==> config.mk <==
export PLATFORM = ihp-sg13g2
export DESIGN_NAME = tqvp_fpu_host
export DESIGN_NICKNAME = d
export VERILOG_FILES = /design/src/rtl/tqvp_fpu_host.sv
export SDC_FILE = /design/constraint.sdc
export NUM_CORES = 1
export LEC_CHECK = 0
export ABC_AREA = 1
export BUFFER_PORTS_ARGS = -buffer_cell sg13g2_buf_2
export CAP_MARGIN = 20
export CORE_MARGIN = 18
export CORE_UTILIZATION = 57
export CTS_BUF_LIST = sg13g2_buf_4
export DETAILED_ROUTE_END_ITERATION = 8
export PLACE_DENSITY = 0.89
export SKIP_LAST_GASP = 1
export SYNTH_ARGS = -nofsm -noshare
export SYNTH_HDL_FRONTEND = slang
export SYNTH_SLANG_ARGS = --single-unit
==> constraint.sdc <==
create_clock -name clk -period 2.2 [get_ports clk]
set_clock_uncertainty 0.05 [all_clocks]
set_input_delay 0.22 -clock clk [delete_from_list [all_inputs] [get_ports clk]]
set_output_delay 0.22 -clock clk [all_outputs]
set_load 0.01 [all_outputs]
==> src/rtl/tqvp_fpu_host.sv <==
// -----------------------------------------------------------------------------
// tqvp_fpu_host
//
// Purpose:
//   Host-side sequencer for a memory-mapped single-precision FPU peripheral.
//   Each accepted command writes operand A, operand B and the opcode to the
//   peripheral. It then polls the status register until the busy bit clears,
//   reads the result and presents it on a valid/ready response port. Every
//   bus transfer is followed by one idle GAP cycle.
//
// Peripheral register map (byte offsets on bus_address):
//   0x00 A, 0x04 B, 0x08 control ({30'b0, op}), 0x0C result, 0x10 status
//   (only bit0, busy, is used).
//
// Ports:
//   clk, rst_n                 single clock, asynchronous active-low reset
//   cmd_valid/cmd_ready        command handshake (ready only while idle)
//   cmd_op[1:0]                01 add, 10 mul, 11 sub, 00 illegal
//   cmd_a, cmd_b [31:0]        IEEE-754 single operands
//   rsp_valid/rsp_ready        response handshake
//   rsp_data[31:0], rsp_err    FPU result, error (illegal op or timeout)
//   busy                       a command is in progress
//   bus_address[5:0]           register offset (0 when no transfer is active)
//   bus_wdata[31:0]            write data
//   bus_write_n[1:0]           10 word write, 11 idle
//   bus_read_n[1:0]            10 word read, 11 idle
//   bus_rdata[31:0]            read data, captured when bus_ready is sampled 1
//   bus_ready                  peripheral completes the current transfer
//
// Configuration:
//   FPU_HOST_TIMEOUT_EN  When defined, at most POLL_LIMIT status reads are
//                        made per command. After that the command ends with
//                        rsp_err=1 and rsp_data=0. When undefined, polling is
//                        unbounded and no poll counter exists.
// -----------------------------------------------------------------------------
module tqvp_fpu_host #(
  parameter int unsigned POLL_LIMIT = 16
) (
  input  logic        clk,
  input  logic        rst_n,
  input  logic        cmd_valid,
  output logic        cmd_ready,
  input  logic [1:0]  cmd_op,
  input  logic [31:0] cmd_a,
  input  logic [31:0] cmd_b,
  output logic        rsp_valid,
  input  logic        rsp_ready,
  output logic [31:0] rsp_data,
  output logic        rsp_err,
  output logic        busy,
  output logic [5:0]  bus_address,
  output logic [31:0] bus_wdata,
  output logic [1:0]  bus_write_n,
  output logic [1:0]  bus_read_n,
  input  logic [31:0] bus_rdata,
  input  logic        bus_ready
);

  localparam logic [2:0] ST_IDLE    = 3'd0;
  localparam logic [2:0] ST_WR_A    = 3'd1;
  localparam logic [2:0] ST_WR_B    = 3'd2;
  localparam logic [2:0] ST_WR_CTRL = 3'd3;
  localparam logic [2:0] ST_POLL    = 3'd4;
  localparam logic [2:0] ST_RD_RES  = 3'd5;
  localparam logic [2:0] ST_RESP    = 3'd6;
  localparam logic [2:0] ST_GAP     = 3'd7;

  localparam logic [5:0] ADDR_A    = 6'h00;
  localparam logic [5:0] ADDR_B    = 6'h04;
  localparam logic [5:0] ADDR_CTRL = 6'h08;
  localparam logic [5:0] ADDR_RES  = 6'h0C;
  localparam logic [5:0] ADDR_STAT = 6'h10;

  localparam logic [1:0] OP_ILLEGAL = 2'b00;
  localparam logic [1:0] STROBE_ON  = 2'b10;
  localparam logic [1:0] STROBE_OFF = 2'b11;

  logic [2:0]  r_state;
  logic [2:0]  w_state_d;
  // State to enter once the GAP cycle after a transfer has elapsed.
  logic [2:0]  r_after_gap;
  logic [2:0]  w_after_gap_d;
  logic [1:0]  r_op;
  logic [31:0] r_a;
  logic [31:0] r_b;
  logic [31:0] r_rsp_data;
  logic [31:0] w_rsp_data_d;
  logic        r_rsp_err;
  logic        w_rsp_err_d;
  logic        w_accept;

`ifdef FPU_HOST_TIMEOUT_EN
  // The counter holds the number of completed busy polls so far. It only has
  // to reach POLL_LIMIT-1, because the limit-th busy reply ends polling.
  localparam int unsigned CNT_W = (POLL_LIMIT < 2) ? 1 : $clog2(POLL_LIMIT);
  localparam logic [CNT_W-1:0] POLL_LAST = CNT_W'(POLL_LIMIT - 1);

  logic [CNT_W-1:0] r_poll_cnt;
  logic [CNT_W-1:0] w_poll_cnt_d;
`else
  // POLL_LIMIT only matters when the timeout is built in.
  logic w_unused_poll_limit;
  assign w_unused_poll_limit = (POLL_LIMIT == 0);
`endif

  assign w_accept = cmd_valid & (r_state == ST_IDLE);

  // ---------------------------------------------------------------------------
  // Next-state logic
  // ---------------------------------------------------------------------------
  always_comb begin
    w_state_d     = r_state;
    w_after_gap_d = r_after_gap;
    w_rsp_data_d  = r_rsp_data;
    w_rsp_err_d   = r_rsp_err;
`ifdef FPU_HOST_TIMEOUT_EN
    w_poll_cnt_d  = r_poll_cnt;
`endif

    case (r_state)
      ST_IDLE: begin
        if (cmd_valid) begin
          if (cmd_op == OP_ILLEGAL) begin
            // Rejected without touching the bus.
            w_state_d    = ST_RESP;
            w_rsp_data_d = 32'h0;
            w_rsp_err_d  = 1'b1;
          end else begin
            w_state_d = ST_WR_A;
`ifdef FPU_HOST_TIMEOUT_EN
            w_poll_cnt_d = '0;
`endif
          end
        end
      end

      ST_WR_A: begin
        if (bus_ready) begin
          w_state_d     = ST_GAP;
          w_after_gap_d = ST_WR_B;
        end
      end

      ST_WR_B: begin
        if (bus_ready) begin
          w_state_d     = ST_GAP;
          w_after_gap_d = ST_WR_CTRL;
        end
      end

      ST_WR_CTRL: begin
        if (bus_ready) begin
          w_state_d     = ST_GAP;
          w_after_gap_d = ST_POLL;
        end
      end

      ST_POLL: begin
        if (bus_ready) begin
          w_state_d = ST_GAP;
          if (!bus_rdata[0]) begin
            w_after_gap_d = ST_RD_RES;
          end
`ifdef FPU_HOST_TIMEOUT_EN
          else if (r_poll_cnt == POLL_LAST) begin
            // The last allowed poll still reports busy, so give up.
            w_after_gap_d = ST_RESP;
            w_rsp_data_d  = 32'h0;
            w_rsp_err_d   = 1'b1;
          end else begin
            w_after_gap_d = ST_POLL;
            w_poll_cnt_d  = r_poll_cnt + CNT_W'(1);
          end
`else
          else begin
            w_after_gap_d = ST_POLL;
          end
`endif
        end
      end

      ST_RD_RES: begin
        if (bus_ready) begin
          w_state_d     = ST_GAP;
          w_after_gap_d = ST_RESP;
          w_rsp_data_d  = bus_rdata;
          w_rsp_err_d   = 1'b0;
        end
      end

      ST_RESP: begin
        if (rsp_ready) begin
          w_state_d = ST_IDLE;
        end
      end

      ST_GAP: begin
        w_state_d = r_after_gap;
      end

      default: begin
        w_state_d = ST_IDLE;
      end
    endcase
  end

  // ---------------------------------------------------------------------------
  // State registers
  // ---------------------------------------------------------------------------
  always_ff @(posedge clk or negedge rst_n) begin
    if (!rst_n) begin
      r_state     <= ST_IDLE;
      r_after_gap <= ST_IDLE;
      r_rsp_data  <= 32'h0;
      r_rsp_err   <= 1'b0;
    end else begin
      r_state     <= w_state_d;
      r_after_gap <= w_after_gap_d;
      r_rsp_data  <= w_rsp_data_d;
      r_rsp_err   <= w_rsp_err_d;
    end
  end

  always_ff @(posedge clk or negedge rst_n) begin
    if (!rst_n) begin
      r_op <= 2'b00;
      r_a  <= 32'h0;
      r_b  <= 32'h0;
    end else if (w_accept) begin
      r_op <= cmd_op;
      r_a  <= cmd_a;
      r_b  <= cmd_b;
    end
  end

`ifdef FPU_HOST_TIMEOUT_EN
  always_ff @(posedge clk or negedge rst_n) begin
    if (!rst_n) begin
      r_poll_cnt <= '0;
    end else begin
      r_poll_cnt <= w_poll_cnt_d;
    end
  end
`endif

  // ---------------------------------------------------------------------------
  // Bus outputs are decoded from the registered state only. They therefore
  // stay constant for the whole transfer, whatever bus_ready does, and reset
  // forces them idle without a clock edge.
  // ---------------------------------------------------------------------------
  always_comb begin
    bus_address = 6'h00;
    bus_wdata   = 32'h0;
    bus_write_n = STROBE_OFF;
    bus_read_n  = STROBE_OFF;
    case (r_state)
      ST_WR_A: begin
        bus_address = ADDR_A;
        bus_wdata   = r_a;
        bus_write_n = STROBE_ON;
      end
      ST_WR_B: begin
        bus_address = ADDR_B;
        bus_wdata   = r_b;
        bus_write_n = STROBE_ON;
      end
      ST_WR_CTRL: begin
        bus_address = ADDR_CTRL;
        bus_wdata   = {30'b0, r_op};
        bus_write_n = STROBE_ON;
      end
      ST_POLL: begin
        bus_address = ADDR_STAT;
        bus_read_n  = STROBE_ON;
      end
      ST_RD_RES: begin
        bus_address = ADDR_RES;
        bus_read_n  = STROBE_ON;
      end
      default: begin
        bus_address = 6'h00;
      end
    endcase
  end

  assign cmd_ready = (r_state == ST_IDLE);
  assign busy      = (r_state != ST_IDLE);
  assign rsp_valid = (r_state == ST_RESP);
  assign rsp_data  = r_rsp_data;
  assign rsp_err   = r_rsp_err;

endmodule
==> key figures, run 1 <==
Clock network
  – TritonCTS Buffers: 17
  – Clk root buf: buf_4
  – CTS tree: built
  – CTS HTree Levels: 4
  – Post-CTS sizing: 0
  – Max Root-Sink Buffers: 2
  – Hold-fix buffers, CTS: 0
  – Postcts setup bufs: 0
  – Sink Count: 105
  – Clock-pin transition on the worst setup and hold timing paths: 50 ps
  – Clock Latency Late Sink: 290 ps

Critical path
  – CP startpoint kind: register
  – CP max FO: 8
  – Reg2reg path depth: 7
  – Critical Path End Type: output pin
  – Worst Path Required: 1930 ps
  – Worst Setup Path Type: register to output pin
  – Start point of the critical path: r_state[2]
  – Worst R2R Start: r_state[1]
  – CP arrival: 1690 ps

Cells and area
  – Syn-to-layout area delta: 18.68%
  – Commonest non-fill, non-tap cells in the layout: buf_2 (178), dfrbpq_1 (105), nand2_1 (68)
  – Commonest non-fill, non-tap cell in the layout: buf_2
  – Ant diodes: 0
  – Reg area: 5144 µm²
  – Fill count: 730
  – Multi-input gate area: 3571 µm²
  – Share of cells above drive strength 1: 36.72%
  – Layout Nets: 866
  – Fin cells: 768

Power and ir drop
  – Flop pwr share: 58.1%
  – Internal power: 4.971 mW
  – Switching Fraction: 28.18%
  – NetSw: 1.951 mW
  – Maximum vdd drop: 7.782 mV
  – Clock Power Share: 10.1%
  – Gate power share: 31.8%
  – Power Density: 612.0 nW/µm²
  – Leak: 377.4 nW

Run status
  – Status: finished, violations left
  – Failing checks: fanout limit

STA
  – Pins over their slew limit: 0
  – Endpoints failing setup: 0
  – Minimum clock period: 1965 ps
  – Relative slew slack: 87.58%
  – Actual slew at the worst max-slew pin: 311.5 ps
  – Sum Neg Setup Slack: 0 ps
  – Period utilization: 89.31%
  – RSZ-0062 raised after global routing: no
  – Final Hold Viols: 0
  – Fmax: 509.0 MHz
  – Max-fanout violation count: 1

Placement
  – GPL Wtd Cong: 0.5773
  – Placed Instances: 744
  – IO Port Bufs: 175
  – Hpwl dp: 16560 µm

Die
  – Ports: 181
  – Starting Density: 59.40%
  – Height of the die: 165.3 µm
  – # Taps: 0
  – Row count: 33
  – Die area: 27330 µm²
  – Die X: 165.3 µm
  – Core Footprint: 16050 µm²

Global route
  – Total Routing Usage GR: 9.813%
  – First-pass GRT wire length: 30470 µm
  – Vias in the first global route: 4657
  – Initial antenna violation count: 0
  – Global route overflow: 0
  – Pin count of the biggest net entering global routing: 17

Synthesis
  – Synth Cell Area: 9531 µm²
  – Sequential fraction of the synthesis area: 53.97%
  – Post-synthesis cell count: 546
  – Yosys cell types: 23
  – Syn Area/Cell: 17.46 µm²
  – Synth warnings: 1
  – Yosys reg bits: 105

Min path
  – Min-delay worst type: input port to register
  – Hold_sp: cmd_b[20]
  – Hold Path Depth: 3

Drt
  – Final WL: 19990 µm
  – DRC errors left: 0
  – Post-DRT Antenna Nets: 0
  – Initial drt markers: 271
  – DR pass1 iterations: 4
  – Via Count: 4292
  – Wire length per cell: 26.03 µm
  – Vias per inst: 5.589

Job
  – Max-cap violations: 0
-- worst paths after layout --
path,endpoint,slack (ps)
worst min register to register,rsp_data[12],240
worst max-delay path,bus_wdata[4],240
max in group asynchronous,r_b[20],1370
worst min-delay path,r_b[20],60
worst max register to register,r_a[14],550
min in group asynchronous,r_a[7],240
-- state kept, by name (all words and copies together) (netlist names) --
signal,cells
r_b,32
r_after_gap,3
r_state,3
rsp_data,32
r_a,32
r_op,2
rsp_err,1
-- synth_stat cells --
cell type,n,area (µm²)
a21oi_1,13,117.9
o21ai_1,35,317.5
nand2_2,61,664.1
a21oi_2,20,290.3
nor2b_1,33,299.4
nor3_2,2,32.66
inv_1,42,228.6
dfrbpq_1,105,5144
mux2_1,34,616.9
buf_1,8,58.06
buf_2,14,127.0
nor2_2,2,21.77
nand2_1,68,493.5
buf_8,12,283.0
nand2b_1,1,9.072
tiehi,1,7.258
inv_4,1,10.89
nor2_1,42,304.8
tielo,1,7.258
buf_4,6,87.09
nand3_1,43,390.1
inv_2,1,7.258
a21o_1,1,12.70
-- cell families after synthesis --
kind of cell,synth area share [%]
simple gates,23.24
flops,53.97
buf+inv,8.414
compound gates,7.748
mux,6.472
other cells,0.1523
-- per-stage QoR --
step           instance area [µm²]  power (mW)  setup WS (ps)  hold slack, ps  util, %
2_1_floorplan                 9553       5.495           1171           217.7        -
3_3_place_gp                 11030       6.149          603.0           225.7    68.71
3_5_place_dp                 11030       6.261          585.5           231.4    68.71
4_1_cts                      11310       6.951          255.5           45.19    70.49
5_1_grt                      11310       7.294          57.75           24.28    70.49
6_report                     11310       6.922          235.2           56.80    70.49
-- worst max-delay path, stage by stage, from the launching register on --
cell      delay [ps]
dfrbpq_1         210
buf_1            160
inv_2             90
nand2_1          250
buf_1            220
buf_1            180
o21ai_1          160
buf_2            130
-- metal layers --
metal	wire length [µm]	vias to the layer above	share of wire (%)	track usage, %
Metal2	9430	1956	47	22.05
Metal5	0	-	0	0
Metal4	598	0	3.0	0.5873
Metal1	-	2254	-	-
Metal3	9961	82	50	17.15
-- power by group through the flow --
stage / Sequential, mW / Combinational (mW) / Clock [mW]
4_1_cts: 4.02 / 2.22 / 0.715
3_3_place_gp: 4.03 / 2.12 / 0
3_5_place_dp: 4.06 / 2.20 / 0
5_1_grt: 4.08 / 2.44 / 0.782
6_report: 4.02 / 2.20 / 0.700
2_1_floorplan: 4.01 / 1.48 / 0
-- layout make-up --
type / count / share of cell area, %
Clock inverter: 7 / 0.3369
Inverter: 44 / 2.182
Tie cell: 5 / 0.3208
Clock buffer: 17 / 2.182
Sequential cell: 105 / 45.48
Timing Repair Buffer: 235 / 17.93
Multi-Input combinational cell: 355 / 31.57
(Power assumes the default switching activity.)
==> inputs of run 2 (changes only) <==
--- a/config.mk
+++ b/config.mk
@@ -13,6 +13,7 @@
 export CTS_BUF_LIST = sg13g2_buf_4
 export DETAILED_ROUTE_END_ITERATION = 8
 export PLACE_DENSITY = 0.89
+export RECOVER_POWER = 50
 export SKIP_LAST_GASP = 1
 export SYNTH_ARGS = -nofsm -noshare
 export SYNTH_HDL_FRONTEND = slang
==> run 2 against run 1 <==
Compared with the run above:
- the run still ends with fanout limit unresolved
- global-route usage did not move
- register-to-register slack barely moved
- sequential power barely moved
- die area did not move
- cell area fell by 0.66%
- clock-buffer cell count did not move
- via count barely moved
- cell count did not move
- critical endpoint unchanged
- largest cell class unchanged
- highest routed layer is now Metal5
==> key figures, run 2 (synthesis results as in run 1) <==
Run status
  – Status: finished, violations left (unchanged)
  – Failing checks: fanout limit (unchanged)

Cells and area
  – Commonest non-fill, non-tap cell in the layout: buf_2 (unchanged)
  – Layout Nets: 866 (unchanged)
  – Syn-to-layout area delta: 17.89% (was 18.68%)
  – Multi-input gate area: 3563 µm² (was 3571 µm²)
  – Commonest non-fill, non-tap cells in the layout: buf_2 (141), dfrbpq_1 (105), buf_1 (94) (was buf_2 (178), dfrbpq_1 (105), nand2_1 (68))
  – Ant diodes: 0 (unchanged)
  – Reg area: 5144 µm² (unchanged)
  – Fill count: 755 (was 730)
  – Final Core Density: 70.02% (was 70.49%)
  – Fin cells: 768 (unchanged)
  – Share of cells above drive strength 1: 31.64% (was 36.72%)

STA
  – Pins over their slew limit: 0 (unchanged)
  – Fmax: 511.5 MHz (was 509.0 MHz)
  – Endpoints failing setup: 0 (unchanged)
  – Period utilization: 88.87% (was 89.31%)
  – Actual slew at the worst max-slew pin: 311.3 ps (was 311.5 ps)
  – Relative slew slack: 87.58% (about the same)
  – Final Hold Viols: 0 (unchanged)
  – Max-fanout violation count: 1 (unchanged)
  – Sum Neg Setup Slack: 0 ps (unchanged)
  – Minimum clock period: 1955 ps (was 1965 ps)
  – RSZ-0062 raised after global routing: no (unchanged)

Critical path
  – CP arrival: 1690 ps (about the same)
  – Worst Path Required: 1930 ps (about the same)
  – Worst R2R Start: r_state[1] (unchanged)
  – Start point of the critical path: r_state[2] (unchanged)
  – CP startpoint kind: register (unchanged)
  – CP max FO: 8 (unchanged)
  – Reg2reg path depth: 8 (was 7)
  – Critical Path End Type: output pin (unchanged)
  – CP cell instances: buf_1, inv_2, nand2_1, buf_1, buf_1, o21ai_1, buf_2 (unchanged)
  – Slowest cell on the critical path: nand2_1 (unchanged)
  – Most used cell, CP: buf_1 (unchanged)
  – Worst Setup Path Type: register to output pin (unchanged)
  – CP max stage delay: 250 ps (about the same)

Die
  – Row count: 33 (unchanged)
  – Height of the die: 165.3 µm (unchanged)
  – Die X: 165.3 µm (unchanged)
  – Core Footprint: 16050 µm² (unchanged)
  – Die area: 27330 µm² (unchanged)
  – # Taps: 0 (unchanged)
  – Starting Density: 59.40% (unchanged)
  – Ports: 181 (unchanged)

Global route
  – Vias in the first global route: 4657 (unchanged)
  – First-pass GRT wire length: 30470 µm (unchanged)
  – Global route overflow: 0 (unchanged)
  – Initial antenna violation count: 0 (unchanged)
  – Total Routing Usage GR: 9.813% (unchanged)
  – Pin count of the biggest net entering global routing: 17 (unchanged)

Drt
  – Initial drt markers: 243 (was 271)
  – DRC errors left: 0 (unchanged)
  – DR pass1 iterations: 4 (unchanged)
  – Final WL: 19910 µm (was 19990 µm)
  – Post-DRT Antenna Nets: 0 (unchanged)
  – Vias per inst: 5.594 (was 5.589)
  – Wire length per cell: 25.92 µm (was 26.03 µm)
  – Via Count: 4296 (was 4292)

Clock network
  – CTS HTree Levels: 4 (unchanged)
  – Post-CTS sizing: 0 (unchanged)
  – TritonCTS Buffers: 17 (unchanged)
  – Max Root-Sink Buffers: 2 (unchanged)
  – Clock-pin transition on the worst setup and hold timing paths: 50 ps (about the same)
  – Clk root buf: buf_4 (unchanged)
  – Postcts setup bufs: 0 (unchanged)
  – Clock Latency Late Sink: 290 ps (about the same)
  – Sink Count: 105 (unchanged)
  – Hold-fix buffers, CTS: 0 (unchanged)
  – CTS tree: built (unchanged)

Job
  – Max-cap violations: 0 (unchanged)

Min path
  – Hold Path Depth: 3 (unchanged)
  – Min-delay worst type: input port to register (unchanged)
  – Hold_sp: cmd_b[20] (unchanged)

Power and ir drop
  – Maximum vdd drop: 4.622 mV (was 7.782 mV)
  – Leak: 376.1 nW (was 377.4 nW)
  – Power Density: 610.8 nW/µm² (was 612.0 nW/µm²)

Placement
  – IO Port Bufs: 175 (unchanged)
  – GPL Wtd Cong: 0.5773 (unchanged)
  – Hpwl dp: 16560 µm (unchanged)
  – Placed Instances: 744 (unchanged)
==> run 2: metrics by stage <==
stage          setup slack, ps  power, mW  hold slack [ps]  instance area, µm²
3_3_place_gp             603.0      6.149            225.7               11030
5_1_grt                  67.42      7.237            24.28               11240
3_5_place_dp             585.5      6.261            231.4               11030
6_report                 244.9      6.864            55.74               11240
4_1_cts                  255.5      6.951            45.19               11310
2_1_floorplan             1171      5.495            217.7                9553
==> run 2: critical path, delay by kind of cell (launching register included) <==
| family | cells | cell delay (ps) |
|---|---|---|
| compound gates | 1 | 150 |
| buf+inv | 5 | 790 |
| simple gates | 1 | 250 |
| flops | 1 | 210 |
==> run 2: layout make-up <==
| cell class | count | share of cell area [%] |
|---|---|---|
| clock buffers | 17 | 2.196 |
| clock inverters | 7 | 0.3391 |
| inverters | 44 | 2.196 |
| multi-input cells | 355 | 31.71 |
| flip-flops and latches | 105 | 45.78 |
| tie cells | 5 | 0.3229 |
| repair buffers | 235 | 17.46 |
==> run 2: per-layer routing <==
| metal | wire [µm] | up-vias | share of wire, % | track usage, % |
|---|---|---|---|---|
| Metal1 | - | 2253 | - | - |
| Metal2 | 9521 | 1964 | 48 | 22.05 |
| Metal3 | 9868 | 77 | 50 | 17.15 |
| Metal4 | 508 | 2 | 2.6 | 0.5873 |
| Metal5 | 7 | - | 0.035 | 0 |
==> run 2: worst paths after layout <==
| kind | endpoint | slack [ps] |
|---|---|---|
| min | r_b[20] | 60 |
| max | bus_wdata[4] | 240 |
| min reg2reg | rsp_data[12] | 240 |
| max in group asynchronous | r_b[22] | 1230 |
| min in group asynchronous | r_a[6] | 330 |
| max reg2reg | r_b[10] | 560 |
==> run 2: report_power, final <==
group          switching, mW  internal (mW)
clock network          0.406          0.293
registers              0.283           3.73
logic                   1.25          0.898
total                   1.94           4.92
